==> src/rtl/exe_stage_pipe.sv <==
// exe_stage_pipe: registered ARM execute stage.
// Builds Val2, runs the ALU against a persistent NZCV register, computes the
// branch target and registers the result into the EX/MEM boundary.
// Optional feature macro: EXE_MUL_EN compiles in the iterative shift-add
// multiplier (MUL command) and its S_MUL state.
//
// state  | meaning
// S_IDLE | accepting instructions
// S_MUL  | shift-add multiply in flight, upstream held off (EXE_MUL_EN only)
module exe_stage_pipe #(
  parameter int DATA_W = 32,
  parameter int OFS_W  = 24
) (
  input  logic              clk,
  input  logic              rst_n,
  input  logic              in_valid,
  output logic              in_ready,
  input  logic [3:0]        exe_cmd,
  input  logic              s_en,
  input  logic              imm_en,
  input  logic              mem_r_en,
  input  logic              mem_w_en,
  input  logic              wb_en,
  input  logic              branch_en,
  input  logic [DATA_W-1:0] pc,
  input  logic [DATA_W-1:0] val_rn,
  input  logic [DATA_W-1:0] val_rm,
  input  logic [11:0]       shift_operand,
  input  logic [OFS_W-1:0]  branch_ofs,
  input  logic [3:0]        dest,
  input  logic              mem_stall,
  input  logic              flush,
  output logic              out_valid,
  output logic [DATA_W-1:0] alu_res,
  output logic [DATA_W-1:0] store_data,
  output logic [3:0]        dest_out,
  output logic              mem_r_out,
  output logic              mem_w_out,
  output logic              wb_out,
  output logic              branch_taken,
  output logic [DATA_W-1:0] branch_addr,
  output logic [3:0]        status,
  output logic              ill_cmd
);

  localparam logic [3:0] CMD_MOV = 4'b0001;
  localparam logic [3:0] CMD_MVN = 4'b1001;
  localparam logic [3:0] CMD_ADD = 4'b0010;
  localparam logic [3:0] CMD_ADC = 4'b0011;
  localparam logic [3:0] CMD_SUB = 4'b0100;
  localparam logic [3:0] CMD_SBC = 4'b0101;
  localparam logic [3:0] CMD_AND = 4'b0110;
  localparam logic [3:0] CMD_ORR = 4'b0111;
  localparam logic [3:0] CMD_EOR = 4'b1000;
  localparam logic [3:0] CMD_MUL = 4'b1010;

`ifdef EXE_MUL_EN
  localparam bit MUL_EN = 1'b1;
`else
  localparam bit MUL_EN = 1'b0;
`endif

  logic              is_mem, is_mul, accept, start_mul, cmd_ok;
  logic [DATA_W-1:0] imm_ext, val2, op_b, alu_val, branch_target;
  logic [DATA_W:0]   sum;
  logic [3:0]        eff_cmd, nzcv_new;
  logic              cin, alu_c, alu_v;
  logic [OFS_W+1:0]  ofs_bytes;
  int                rot_n, sh_n, ror_n;

  logic              mul_busy, mul_done, mul_wb, mul_s;
  logic [DATA_W-1:0] mul_prod;
  logic [3:0]        mul_dest;

  assign is_mem    = mem_r_en | mem_w_en;
  assign is_mul    = MUL_EN && !is_mem && (exe_cmd == CMD_MUL);
  assign in_ready  = !mul_busy && !mem_stall && !flush;
  assign accept    = in_valid && in_ready;
  assign start_mul = accept && is_mul;

  assign imm_ext       = {{(DATA_W-8){1'b0}}, shift_operand[7:0]};
  assign ofs_bytes     = {branch_ofs, 2'b00};
  assign branch_target = pc + DATA_W'($signed(ofs_bytes));

  // Val2: memory offset, rotated 8-bit immediate, or shifted register.
  always_comb begin
    rot_n = (2 * 32'(shift_operand[11:8])) % DATA_W;
    sh_n  = 32'(shift_operand[11:7]);
    ror_n = sh_n % DATA_W;
    val2  = val_rm;
    if (is_mem) begin
      val2 = {{(DATA_W-12){1'b0}}, shift_operand};
    end else if (imm_en) begin
      val2 = (imm_ext >> rot_n) | (imm_ext << (DATA_W - rot_n));
    end else begin
      case (shift_operand[6:5])
        2'b00:   val2 = val_rm << sh_n;
        2'b01:   val2 = val_rm >> sh_n;
        2'b10:   val2 = $signed(val_rm) >>> sh_n;
        default: val2 = (val_rm >> ror_n) | (val_rm << (DATA_W - ror_n));
      endcase
    end
  end

  // ALU: one shared adder covers add/sub; logical ops carry C and V through.
  always_comb begin
    eff_cmd = is_mem ? CMD_ADD : exe_cmd;
    op_b    = val2;
    cin     = 1'b0;
    case (eff_cmd)
      CMD_ADC: cin = status[1];
      CMD_SUB: begin op_b = ~val2; cin = 1'b1;      end
      CMD_SBC: begin op_b = ~val2; cin = status[1]; end
      default: ;
    endcase
    sum     = {1'b0, val_rn} + {1'b0, op_b} + {{DATA_W{1'b0}}, cin};
    alu_val = '0;
    alu_c   = status[1];
    alu_v   = status[0];
    cmd_ok  = 1'b1;
    case (eff_cmd)
      CMD_MOV: alu_val = val2;
      CMD_MVN: alu_val = ~val2;
      CMD_ADD, CMD_ADC, CMD_SUB, CMD_SBC: begin
        alu_val = sum[DATA_W-1:0];
        alu_c   = sum[DATA_W];
        alu_v   = (val_rn[DATA_W-1] == op_b[DATA_W-1]) &&
                  (sum[DATA_W-1] != val_rn[DATA_W-1]);
      end
      CMD_AND: alu_val = val_rn & val2;
      CMD_ORR: alu_val = val_rn | val2;
      CMD_EOR: alu_val = val_rn ^ val2;
      CMD_MUL: cmd_ok  = MUL_EN;
      default: cmd_ok  = 1'b0;
    endcase
  end

  assign nzcv_new = {alu_val[DATA_W-1], alu_val == '0, alu_c, alu_v};

  // EX/MEM register and NZCV: flush, then multiply completion, then stall.
  always_ff @(posedge clk or negedge rst_n) begin
    if (!rst_n) begin
      out_valid    <= 1'b0;
      alu_res      <= '0;
      store_data   <= '0;
      dest_out     <= '0;
      mem_r_out    <= 1'b0;
      mem_w_out    <= 1'b0;
      wb_out       <= 1'b0;
      branch_taken <= 1'b0;
      branch_addr  <= '0;
      status       <= '0;
      ill_cmd      <= 1'b0;
    end else if (flush) begin
      out_valid <= 1'b0;
      ill_cmd   <= 1'b0;
    end else if (mul_done) begin
      out_valid    <= 1'b1;
      alu_res      <= mul_prod;
      dest_out     <= mul_dest;
      wb_out       <= mul_wb;
      mem_r_out    <= 1'b0;
      mem_w_out    <= 1'b0;
      branch_taken <= 1'b0;
      ill_cmd      <= 1'b0;
      if (mul_s) status[3:2] <= {mul_prod[DATA_W-1], mul_prod == '0};
    end else if (mem_stall) begin
      // hold everything
    end else if (start_mul) begin
      out_valid <= 1'b0;
      ill_cmd   <= 1'b0;
    end else if (accept) begin
      out_valid    <= 1'b1;
      alu_res      <= alu_val;
      store_data   <= val_rm;
      dest_out     <= dest;
      mem_r_out    <= mem_r_en;
      mem_w_out    <= mem_w_en;
      wb_out       <= wb_en && cmd_ok;
      branch_taken <= branch_en;
      branch_addr  <= branch_target;
      ill_cmd      <= !cmd_ok;
      if (s_en && cmd_ok && !is_mem) status <= nzcv_new;
    end else begin
      out_valid <= 1'b0;
      ill_cmd   <= 1'b0;
    end
  end

`ifdef EXE_MUL_EN
  localparam int CNT_W = $clog2(DATA_W + 1);

  typedef enum logic {S_IDLE, S_MUL} state_t;
  state_t            state_q, state_d;
  logic [DATA_W-1:0] mcand_q, mplier_q, acc_q, acc_step;
  logic [CNT_W-1:0]  count_q;
  logic [3:0]        mul_dest_q;
  logic              mul_wb_q, mul_s_q;

  // State register; reset drops a multiply in flight without a clock.
  always_ff @(posedge clk or negedge rst_n) begin
    if (!rst_n) state_q <= S_IDLE;
    else        state_q <= state_d;
  end

  // Completion fires on the last iteration, or later once a stall releases.
  always_comb begin
    state_d  = state_q;
    mul_done = 1'b0;
    acc_step = acc_q + (mplier_q[0] ? mcand_q : '0);
    mul_prod = (count_q != '0) ? acc_step : acc_q;
    case (state_q)
      S_IDLE: if (start_mul) state_d = S_MUL;
      S_MUL: begin
        if ((count_q <= CNT_W'(1)) && !mem_stall) begin
          mul_done = 1'b1;
          state_d  = S_IDLE;
        end
      end
      default: state_d = S_IDLE;
    endcase
    if (flush) begin
      state_d  = S_IDLE;
      mul_done = 1'b0;
    end
  end

  // Shift-add datapath; keeps iterating through a stall until count hits 0.
  always_ff @(posedge clk or negedge rst_n) begin
    if (!rst_n) begin
      mcand_q    <= '0;
      mplier_q   <= '0;
      acc_q      <= '0;
      count_q    <= '0;
      mul_dest_q <= '0;
      mul_wb_q   <= 1'b0;
      mul_s_q    <= 1'b0;
    end else if (start_mul) begin
      mcand_q    <= val_rn;
      mplier_q   <= val_rm;
      acc_q      <= '0;
      count_q    <= CNT_W'(DATA_W);
      mul_dest_q <= dest;
      mul_wb_q   <= wb_en;
      mul_s_q    <= s_en;
    end else if (state_q == S_MUL && count_q != '0) begin
      acc_q    <= acc_step;
      mcand_q  <= mcand_q << 1;
      mplier_q <= mplier_q >> 1;
      count_q  <= count_q - CNT_W'(1);
    end
  end

  assign mul_busy = (state_q == S_MUL);
  assign mul_dest = mul_dest_q;
  assign mul_wb   = mul_wb_q;
  assign mul_s    = mul_s_q;
`else
  assign mul_busy = 1'b0;
  assign mul_done = 1'b0;
  assign mul_prod = '0;
  assign mul_dest = '0;
  assign mul_wb   = 1'b0;
  assign mul_s    = 1'b0;
`endif

endmodule

==> config.mk <==
export PLATFORM = ihp-sg13g2
export DESIGN_NAME = exe_stage_pipe
export DESIGN_NICKNAME = d
export VERILOG_FILES = /design/src/rtl/exe_stage_pipe.sv
export SDC_FILE = /design/constraint.sdc
export NUM_CORES = 1
export LEC_CHECK = 0
export BUFFER_PORTS_ARGS = -buffer_cell sg13g2_buf_4
export CAP_MARGIN = 0
export CELL_PAD_IN_SITES_DETAIL_PLACEMENT = 0
export CELL_PAD_IN_SITES_GLOBAL_PLACEMENT = 1
export CORE_MARGIN = 17
export CORE_UTILIZATION = 52
export CTS_CLUSTER_DIAMETER = 80
export CTS_CLUSTER_SIZE = 6
export DETAILED_ROUTE_END_ITERATION = 7
export PLACE_DENSITY_LB_ADDON = 0.2
export SYNTH_ARGS = -nofsm -noshare
export SYNTH_HDL_FRONTEND = slang
export SYNTH_SLANG_ARGS = --single-unit
==> constraint.sdc <==
create_clock -name clk -period 8.1 [get_ports clk]
set_clock_uncertainty 0.1 [all_clocks]
set_input_delay 0.405 -clock clk [delete_from_list [all_inputs] [get_ports clk]]
set_output_delay 0.405 -clock clk [all_outputs]
set_load 0.01 [all_outputs]
==> qor.txt, run 1 <==
Die area -> 87000 µm²
HPWL after DPL -> 89900 µm
Critical path's most frequent cell -> buf_1
Startpoint types -> primary input
Post-DP Area -> 37000 µm²
Area grow syn2layout -> 6.57%
Clk sinks -> 110
Yosys cell types -> 40
Antenna viol nets, final -> 0
Worst-path clk slew -> 0.03 ns
Endpoints failing setup -> 0
WP data arrival -> 5.94 ns
Pre-antenna DRT Iters -> 5
Core area -> 67000 µm²
Setup TNS -> 0 ns
Mean Syn Cell Area -> 13.0 µm²
Slowest stage cell, crit path -> a221oi_1
Final design utilization -> 56.3%
Max transition margin -> 65.9%
Wirelength, routed -> 107000 µm
Run status -> complete, but fails checks
Hold Path End -> ill_cmd
Final Worst Setup Slack -> 2.26 ns
Post-synthesis net count -> 2864
Peak VDD IR -> 1520 µV
Slew @ Worst Pin -> 0.856 ns
Hold Fails Final Rpt -> 0
Place WS -> 2.07 ns
R2R cell count -> 19
Sequential cell area fraction in the yosys report -> 15.2%
Worst min path class -> primary input to flip-flop
Critical path required time -> 8.21 ns
Die Y -> 295 µm
CTS tree -> built
Synth top area cells -> dfrbpq_1, mux2_1, mux4_1
Top cell type's share of synthesized area -> 15.2%
Leakage power -> 2030 nW
Hold_sp -> flush
FF-to-FF End -> status[2]
Critical R2R Launch -> status[1]
Pin count of the biggest net entering global routing -> 17
IO buf count -> 261
Max Cap Viol -> 0
Ratio of cells with drive above 1 in the final layout -> 10.6%
Post-Syn Area -> 35400 µm²
Final period utilization -> 72.1%
Vias post-DR -> 21800
Die width -> 295 µm
RSZ-0062 raised after global routing -> no
CP peak stage delay -> 0.41 ns
Cts repair resizes -> 0
Ports -> 262
Max Transition Viols Final -> 0
Cells after Synth -> 2713
Placer Congestion -> 0.676
Worst setup startpoint -> shift_operand[8]
Iter 0 DRT Violations -> 2123
Starting Density -> 52.8%
DRC -> 0
TritonCTS buffer count -> 17
Violated checks -> fanout limit
Fin crit period -> 5.84 ns
Critical path class -> primary input to flip-flop
Final Net Count -> 2998
Multi-input gate area -> 25400 µm²
Area leader, netlist -> dfrbpq_1
Tot GR Track Use -> 15.7%
Clock Tree Buf Depth -> 2
Fillers -> 3939
Number of global-route vias before repair -> 21100
Post-CTS Setup Inserts -> 0
Worst-path fanout max -> 8
Reg-to-reg slack, setup -> 3.82 ns
Final Cell Area -> 37700 µm²
Diode count -> 0
Vias/cell -> 7.65
Clock Latency Late Sink -> 0.32 ns
Max-fanout violation count -> 1
Power Dens Cells -> 63.1 nW/µm²
F_max -> 171 MHz
Htree depth -> 4
Initial antenna violation count -> 0
Hold Crit Depth -> 2
Count leader, synth -> o21ai_1
Nature of the critical path endpoint -> flip-flop
Gr ovfl total -> 0
Top cells by count, synth -> o21ai_1, mux2_1, buf_1, nand2_1, nor2_1
Global-route wire length before repair -> 157000 µm
Hold Buf Count CTS -> 0
#FFs+latches synth -> 110
CTS Root Cell -> buf_8
Total number of yosys warnings -> 1
Synth Flop Type -> dfrbpq_1
Per-cell routed wire length -> 37.5 µm
Storage cell area -> 5390 µm²
Core Rows -> 68
N_taps -> 0
[cell type report]
class,count,share of cell area [%]
clock buffer,17,1.99
clock inverter,2,0.0289
inverter,71,1.06
multi-input combinational,2110,67.3
sequential,110,14.3
timing repair buffer,537,15.4
[cell families after synthesis]
kind of cell | share of synthesized area [%]
XOR/XNOR | 4.80
AND/OR/NAND/NOR | 25.8
flip-flops | 15.2
AO/OA/AOI/OAI | 18.5
buffers and inverters | 13.1
multiplexers | 22.6
[report_power, final]
| part | switching (mW) | internal [mW] |
|---|---|---|
| clock network | 0.165 | 0.297 |
| registers | 0.0473 | 0.884 |
| logic | 0.526 | 0.458 |
[metrics by stage]
stage / std cells / hold WS (ns) / power, mW
after detailed placement: 2828 / 0.180 / 1.91
final: 2847 / 0.116 / 2.38
after CTS: 2847 / 0.0681 / 2.38
after floorplan: 2713 / 0.187 / 1.55
after global placement: 2828 / 0.176 / 1.89
after global routing: 2847 / 0.0451 / 2.49
[cells in the final DEF, fill, tap and decap left out, drive strengths merged]
cell,n
buf,554
o21ai,264
mux2,257
nand2,253
nor2,189
a21oi,130
dfrbpq,110
nand3,107
a22oi,98
xnor2,96
mux4,88
and2,86
a21o,77
inv,73
nor3,66
a221oi,64
nand4,55
nor2b,47
nor4,46
or2,33
nand2b,30
and3,30
and4,23
xor2,21
or3,19
nand3b,18
or4,13
[state kept, by name (all words and copies together) (netlist names)]
name	flops
mem_r_out	1
branch_taken	1
wb_out	1
ill_cmd	1
status	4
branch_addr	32
out_valid	1
store_data	32
alu_res	32
mem_w_out	1
dest_out	4
[critical path, delay by kind of cell]
kind                   cells  cell delay (ns)
AOI/OAI and AO/OA          9             2.12
muxes                      2             0.49
buffers and inverters      7             1.49
and+or+nand+nor            8             1.42
[worst max path at each step]
stage / cells after the start / endpoint / slack [ns]
6_report: 26 / status[2] / 2.26
5_1_grt: 26 / status[2] / 1.93
4_1_cts: 26 / status[2] / 2.44
3_5_place_dp: 26 / status[2] / 2.07
3_3_place_gp: 26 / status[2] / 2.28
2_1_floorplan: 29 / status[2] / 4.19
[layer usage]
metal   share of wire (%)  wire length [µm]  GRT usage [%]
Metal3                 44             46600           24.6
Metal5               0.38               409              0
Metal2                 45             48000           37.1
Metal4                 11             11900           2.44
Power figures use the tool's default switching activity.
==> inputs of run 2 (changes only) <==
CORE_UTILIZATION = 48   (was 52)
clock period = 5.5 ns   (was 8.1 ns; I/O delays follow)
==> run 2 against run 1 <==
  * The run still ends with fanout limit unresolved
  * Clock-buffer cell count is the same
  * Combinational power grew 49%
  * Clock power grew 46%
  * Worst setup slack lost 1.6 ns
  * Critical path depth shrank 4
  * Via count grew 0.95%
  * Die area grew 7.4%
  * Hold slack lost 0.059 ns
  * Sequential power grew 47%
  * First-iteration DRC count shrank 0.19%
==> qor.txt, run 2 (same netlist as run 1, synthesis figures left out) <==
Run status -> complete, but fails checks
Violated checks -> fanout limit
CTS Root Cell -> buf_8
Slowest stage cell, crit path -> a221oi_1
Startpoint types -> primary input
Placed cells -> 2861
IO buf count -> 261
Leakage power -> 2360 nW
Fillers -> 4374
Max Cap Viol -> 0
Metal2 WL -> 49200 µm
Ratio of cells with drive above 1 in the final layout -> 10.9%
Peak VDD IR -> 3450 µV
Critical path required time -> 5.60 ns
Vias/cell -> 7.61
Number of global-route vias before repair -> 21100
Final design utilization -> 52.4%
RSZ-0062 raised after global routing -> no
Tot GR Track Use -> 14.8%
Clk sinks -> 110
Pin count of the biggest net entering global routing -> 17
Power Dens Cells -> 92.1 nW/µm²
Worst-path fanout max -> 8
Endpoints failing setup -> 0
Crit path buf inv count -> 4
Post-DP Area -> 37200 µm²
Largest registers -> alu_res (32), branch_addr (32), store_data (32)
Vias post-DR -> 22000
Hold Buf Count CTS -> 4
Area grow syn2layout -> 7.80%
Iter 0 DRT Violations -> 2119
CTS tree -> built
Fin cells -> 2890
DRC -> 0
HPWL after DPL -> 92700 µm
Comb pwr share -> 41.7%
Sw power -> 1.09 mW
Critical path's top delay family -> simple AND/OR/NAND/NOR gates
Final Net Count -> 3041
Clock Latency Late Sink -> 0.31 ns
CP Cell Sequence -> buf_4 > buf_1 > nor3_2 > xnor2_1 > buf_1 > buf_1 > mux4_1 > a221oi_1 > a221oi_1 > nand2_1 > xnor2_1 > or4_1 > nor3_1 > a221oi_1 > or4_1 > nand4_1 > nand4_1 > nand4_1 > nor4_1 > or4_1 > nor4_1 > a21o_1
Starting Density -> 48.6%
Final Cell Area -> 38200 µm²
Worst min path class -> primary input to flip-flop
Pre-antenna DRT Iters -> 5
Clock Tree Buf Depth -> 2
Final Worst Setup Slack -> 0.664 ns
Die Y -> 306 µm
Core area -> 72800 µm²
Cell internal pwr -> 2.42 mW
Critical path class -> primary input to flip-flop
Antenna viol nets, final -> 0
Nature of the critical path endpoint -> flip-flop
Top routing layer used -> Metal5
Place WS -> 0.535 ns
Max transition margin -> 68.7%
Worst-path clk slew -> 0.03 ns
Die area -> 93400 µm²
WP data arrival -> 4.93 ns
Core Rows -> 71
F_max -> 207 MHz
Wirelength, routed -> 109000 µm
Clock power share -> 19.2%
Global-route wire length before repair -> 160000 µm
Diode count -> 0
N_taps -> 0
Most frequent cells in the layout -> buf_1, o21ai_1, buf_4
Setup TNS -> 0 ns
Max-fanout violation count -> 1
Placer Congestion -> 0.653
Hold_ws -> 0.0566 ns
Slew @ Worst Pin -> 0.784 ns
CP peak stage delay -> 0.38 ns
Htree depth -> 4
Max Transition Viols Final -> 0
Ports -> 262
Gr ovfl total -> 0
Commonest non-fill, non-tap cell in the layout -> buf_1
Metal4 Wirelength -> 11500 µm
Die width -> 306 µm
Fin crit period -> 4.84 ns
Hold Fails Final Rpt -> 0
Switch share -> 31.0%
Final period utilization -> 87.9%
Post-CTS Setup Inserts -> 0
Reg power frac -> 39.0%
WL Metal3 -> 47700 µm
Per-cell routed wire length -> 37.8 µm
Total chip power -> 3.51 mW
Initial antenna violation count -> 0
Cts repair resizes -> 0
TritonCTS buffer count -> 17
==> run 2: changes by cell type in the layout (fill, tap and decap cells not counted) <==
cell,previous run,this run
buf_4,261,262
dlygate4sd3_1,0,10
buf_1,274,293
buf_2,2,15
==> run 2: cell type report <==
type	instances	area, µm²	area share, %
Multi-Input combinational cell	2110	25400	66.5
Timing Repair Buffer	580	6230	16.3
Sequential cell	110	5390	14.1
Clock buffer	17	749	1.96
Inverter	71	399	1.05
Clock inverter	2	10.9	0.0285
==> run 2: power by group through the flow <==
stage	clock network (mW)	logic (mW)	registers [mW]
after floorplan	0	0.892	1.39
after global placement	0	1.42	1.38
after detailed placement	0	1.44	1.38
after CTS	0.689	1.45	1.37
after global routing	0.724	1.57	1.39
final	0.676	1.47	1.37
==> run 2: worst paths after layout <==
check                           cells past startpoint  slack, ns             start         endpoint
worst min register to register                      2       0.18   branch_addr[27]  branch_addr[27]
worst max-delay path                               22       0.66  shift_operand[7]        status[2]
worst max register to register                     19       1.54         status[1]        status[2]
max in group asynchronous                           7       3.61             rst_n      alu_res[10]
min in group asynchronous                           2       0.42             rst_n  branch_addr[10]
worst min-delay path                                2       0.06           dest[2]      dest_out[2]
==> run 2: metal layers <==
layer / GRT usage (%) / vias to the layer above
Metal5: 0.286 / -
Metal4: 1.92 / 93
Metal3: 23.2 / 1364
Metal2: 35.3 / 10400
Metal1: - / 10200
==> run 2: worst register-to-register path: cells and delay by family, from the launching register on <==
kind                   cells  stage delay [ns]
buffers and inverters      1             0.20
AOI/OAI and AO/OA          6             1.16
and+or+nand+nor           12             2.08
DFF                        1             0.30
==> inputs of run 3 (changes only) <==
CAP_MARGIN = unset   (was 0)
CTS_CLUSTER_SIZE = unset   (was 6)
PLACE_DENSITY = 0.92   (was unset)
PLACE_DENSITY_LB_ADDON = unset   (was 0.2)
==> run 3 against run 2 <==
  * The run still ends with fanout limit unresolved
  * Largest cell class unchanged
  * Sequential cell count stayed put
  * Wire length shrank 1.0%
  * Critical path type unchanged
  * Fmax fell by 0.97%
  * Clock-buffer cell count did not move
==> qor.txt, run 3 (same netlist as run 1, synthesis figures left out) <==
N_taps -> 0
Iter 0 DRT Violations -> 2348
Area grow syn2layout -> 8.36%
Die width -> 306 µm
Worst-path clk slew -> 0.03 ns
Global-route wire length before repair -> 159000 µm
Critical path's top delay family -> compound AO/OA/AOI/OAI gates
Final Net Count -> 3056
Post-CTS Setup Inserts -> 0
Tot GR Track Use -> 14.6%
RSZ-0062 raised after global routing -> no
Place WS -> 0.436 ns
IO buf count -> 261
Die area -> 93400 µm²
Commonest non-fill, non-tap cell in the layout -> buf_1
Slowest stage cell, crit path -> a221oi_1
Critical R2R Launch -> status[1]
Per-cell routed wire length -> 37.3 µm
Worst setup startpoint -> val_rm[9]
Fillers -> 4212
Wirelength, routed -> 108000 µm
Cts repair resizes -> 0
Core area -> 72800 µm²
Startpoint types -> primary input
CTS Root Cell -> buf_8
Final period utilization -> 88.8%
Max Cap Viol -> 0
Pre-antenna DRT Iters -> 6
Nature of the critical path endpoint -> flip-flop
TritonCTS buffer count -> 17
Initial antenna violation count -> 0
Setup TNS -> 0 ns
Reg-to-reg slack, setup -> 1.49 ns
Largest registers -> alu_res (32), branch_addr (32), store_data (32)
Htree depth -> 4
Power Dens Cells -> 92.0 nW/µm²
Vias/cell -> 7.75
Slew @ Worst Pin -> 0.813 ns
Clk sinks -> 110
Ratio of cells with drive above 1 in the final layout -> 10.6%
CTS tree -> built
Max Transition Viols Final -> 0
Fin crit period -> 4.88 ns
Max transition margin -> 67.6%
Hold Buf Count CTS -> 5
Critical path required time -> 5.59 ns
DRC -> 0
Gr ovfl total -> 0
Die Y -> 306 µm
CP peak stage delay -> 0.44 ns
Worst min path class -> primary input to asynchronous set/reset pin
Most frequent cells in the layout -> buf_1, o21ai_1, buf_4
Leakage power -> 2380 nW
Hold Fails Final Rpt -> 0
Endpoints failing setup -> 0
Number of global-route vias before repair -> 21300
Clock Latency Late Sink -> 0.31 ns
Antenna viol nets, final -> 0
Critical path class -> primary input to flip-flop
R2R cell count -> 19
Vias post-DR -> 22500
Worst-path fanout max -> 7
F_max -> 205 MHz
HPWL after DPL -> 90600 µm
Peak VDD IR -> 5380 µV
Final Worst Setup Slack -> 0.616 ns
Clock Tree Buf Depth -> 2
Core Rows -> 71
Starting Density -> 48.6%
Max-fanout violation count -> 1
Diode count -> 0
WP data arrival -> 4.98 ns
Run status -> complete, but fails checks
Violated checks -> fanout limit
CP Cell Sequence -> dlygate4sd3_1 > buf_4 > buf_1 > buf_1 > mux2_1 > a221oi_1 > a21o_1 > a21oi_1 > nor4_2 > nand2_1 > a221oi_1 > nor3_1 > a221oi_1 > or4_1 > nand4_1 > nand4_1 > nand4_1 > a22oi_1 > a21o_2 > nand3_1 > a21o_1
Placer Congestion -> 0.661
Pin count of the biggest net entering global routing -> 17
Ports -> 262
FF-to-FF End -> status[2]
Crit path buf inv count -> 4
## run 3: cell types whose count changed in the layout (fill, tap and decap cells not counted)
cell / before / now
dlygate4sd3_1: 10 / 22
buf_2: 15 / 9
buf_4: 262 / 261
buf_1: 293 / 303
## run 3: worst max path at each step
| stage | endpoint | slack [ns] | depth (start not counted) |
|---|---|---|---|
| after global routing | alu_res[31] | 0.27 | 22 |
| final | status[2] | 0.62 | 21 |
| after global placement | status[2] | 0.62 | 22 |
| after CTS | status[2] | 0.81 | 23 |
| after detailed placement | status[2] | 0.44 | 23 |
| after floorplan | status[2] | 1.72 | 29 |
## run 3: metal layers
layer	GRT usage (%)	up-vias	wire, µm
Metal5	0.0366	-	1070
Metal4	3.00	131	14500
Metal3	22.6	1672	46300
Metal2	34.4	10500	46400
Metal1	-	10200	-
## run 3: power breakdown
group	switching, mW	internal (mW)
clock	0.243	0.438
combinational	0.784	0.689
sequential	0.0714	1.30
total	1.10	2.43
## run 3: worst register-to-register path, stage by stage, from the launching register on
cell      delay, ns
dfrbpq_1       0.28
nor2_1         0.07
nor4_1         0.29
nor2_1         0.09
nor3_1         0.12
nand3b_1       0.15
a21o_1         0.16
a221oi_1       0.20
a221oi_1       0.25
o21ai_1        0.38
buf_1          0.16
a22oi_1        0.11
or4_1          0.27
nand4_1        0.12
nand4_1        0.24
nand4_1        0.17
nor4_1         0.08
or4_1          0.29
nor4_1         0.22
a21o_1         0.16
## run 3: cell type report
class / count / area [µm²] / share of cell area [%]
Clock buffer: 17 / 749 / 1.95
Clock inverter: 2 / 10.9 / 0.0284
Inverter: 71 / 399 / 1.04
Sequential cell: 110 / 5390 / 14.0
Multi-Input combinational cell: 2110 / 25400 / 66.2
Timing Repair Buffer: 595 / 6430 / 16.8
## run 3: per-stage QoR
stage / util [%] / cells / hold slack, ns / total power [mW] / area (µm²)
4_1_cts: 52.3 / 2888 / 0.00606 / 3.51 / 38100
5_1_grt: 52.7 / 2905 / 0.000602 / 3.69 / 38400
3_3_place_gp: 51.2 / 2864 / 0.173 / 2.78 / 37200
3_5_place_dp: 51.2 / 2864 / 0.179 / 2.81 / 37200
2_1_floorplan: - / 2713 / 0.187 / 2.29 / 35400
6_report: 52.7 / 2905 / 0.0784 / 3.53 / 38400
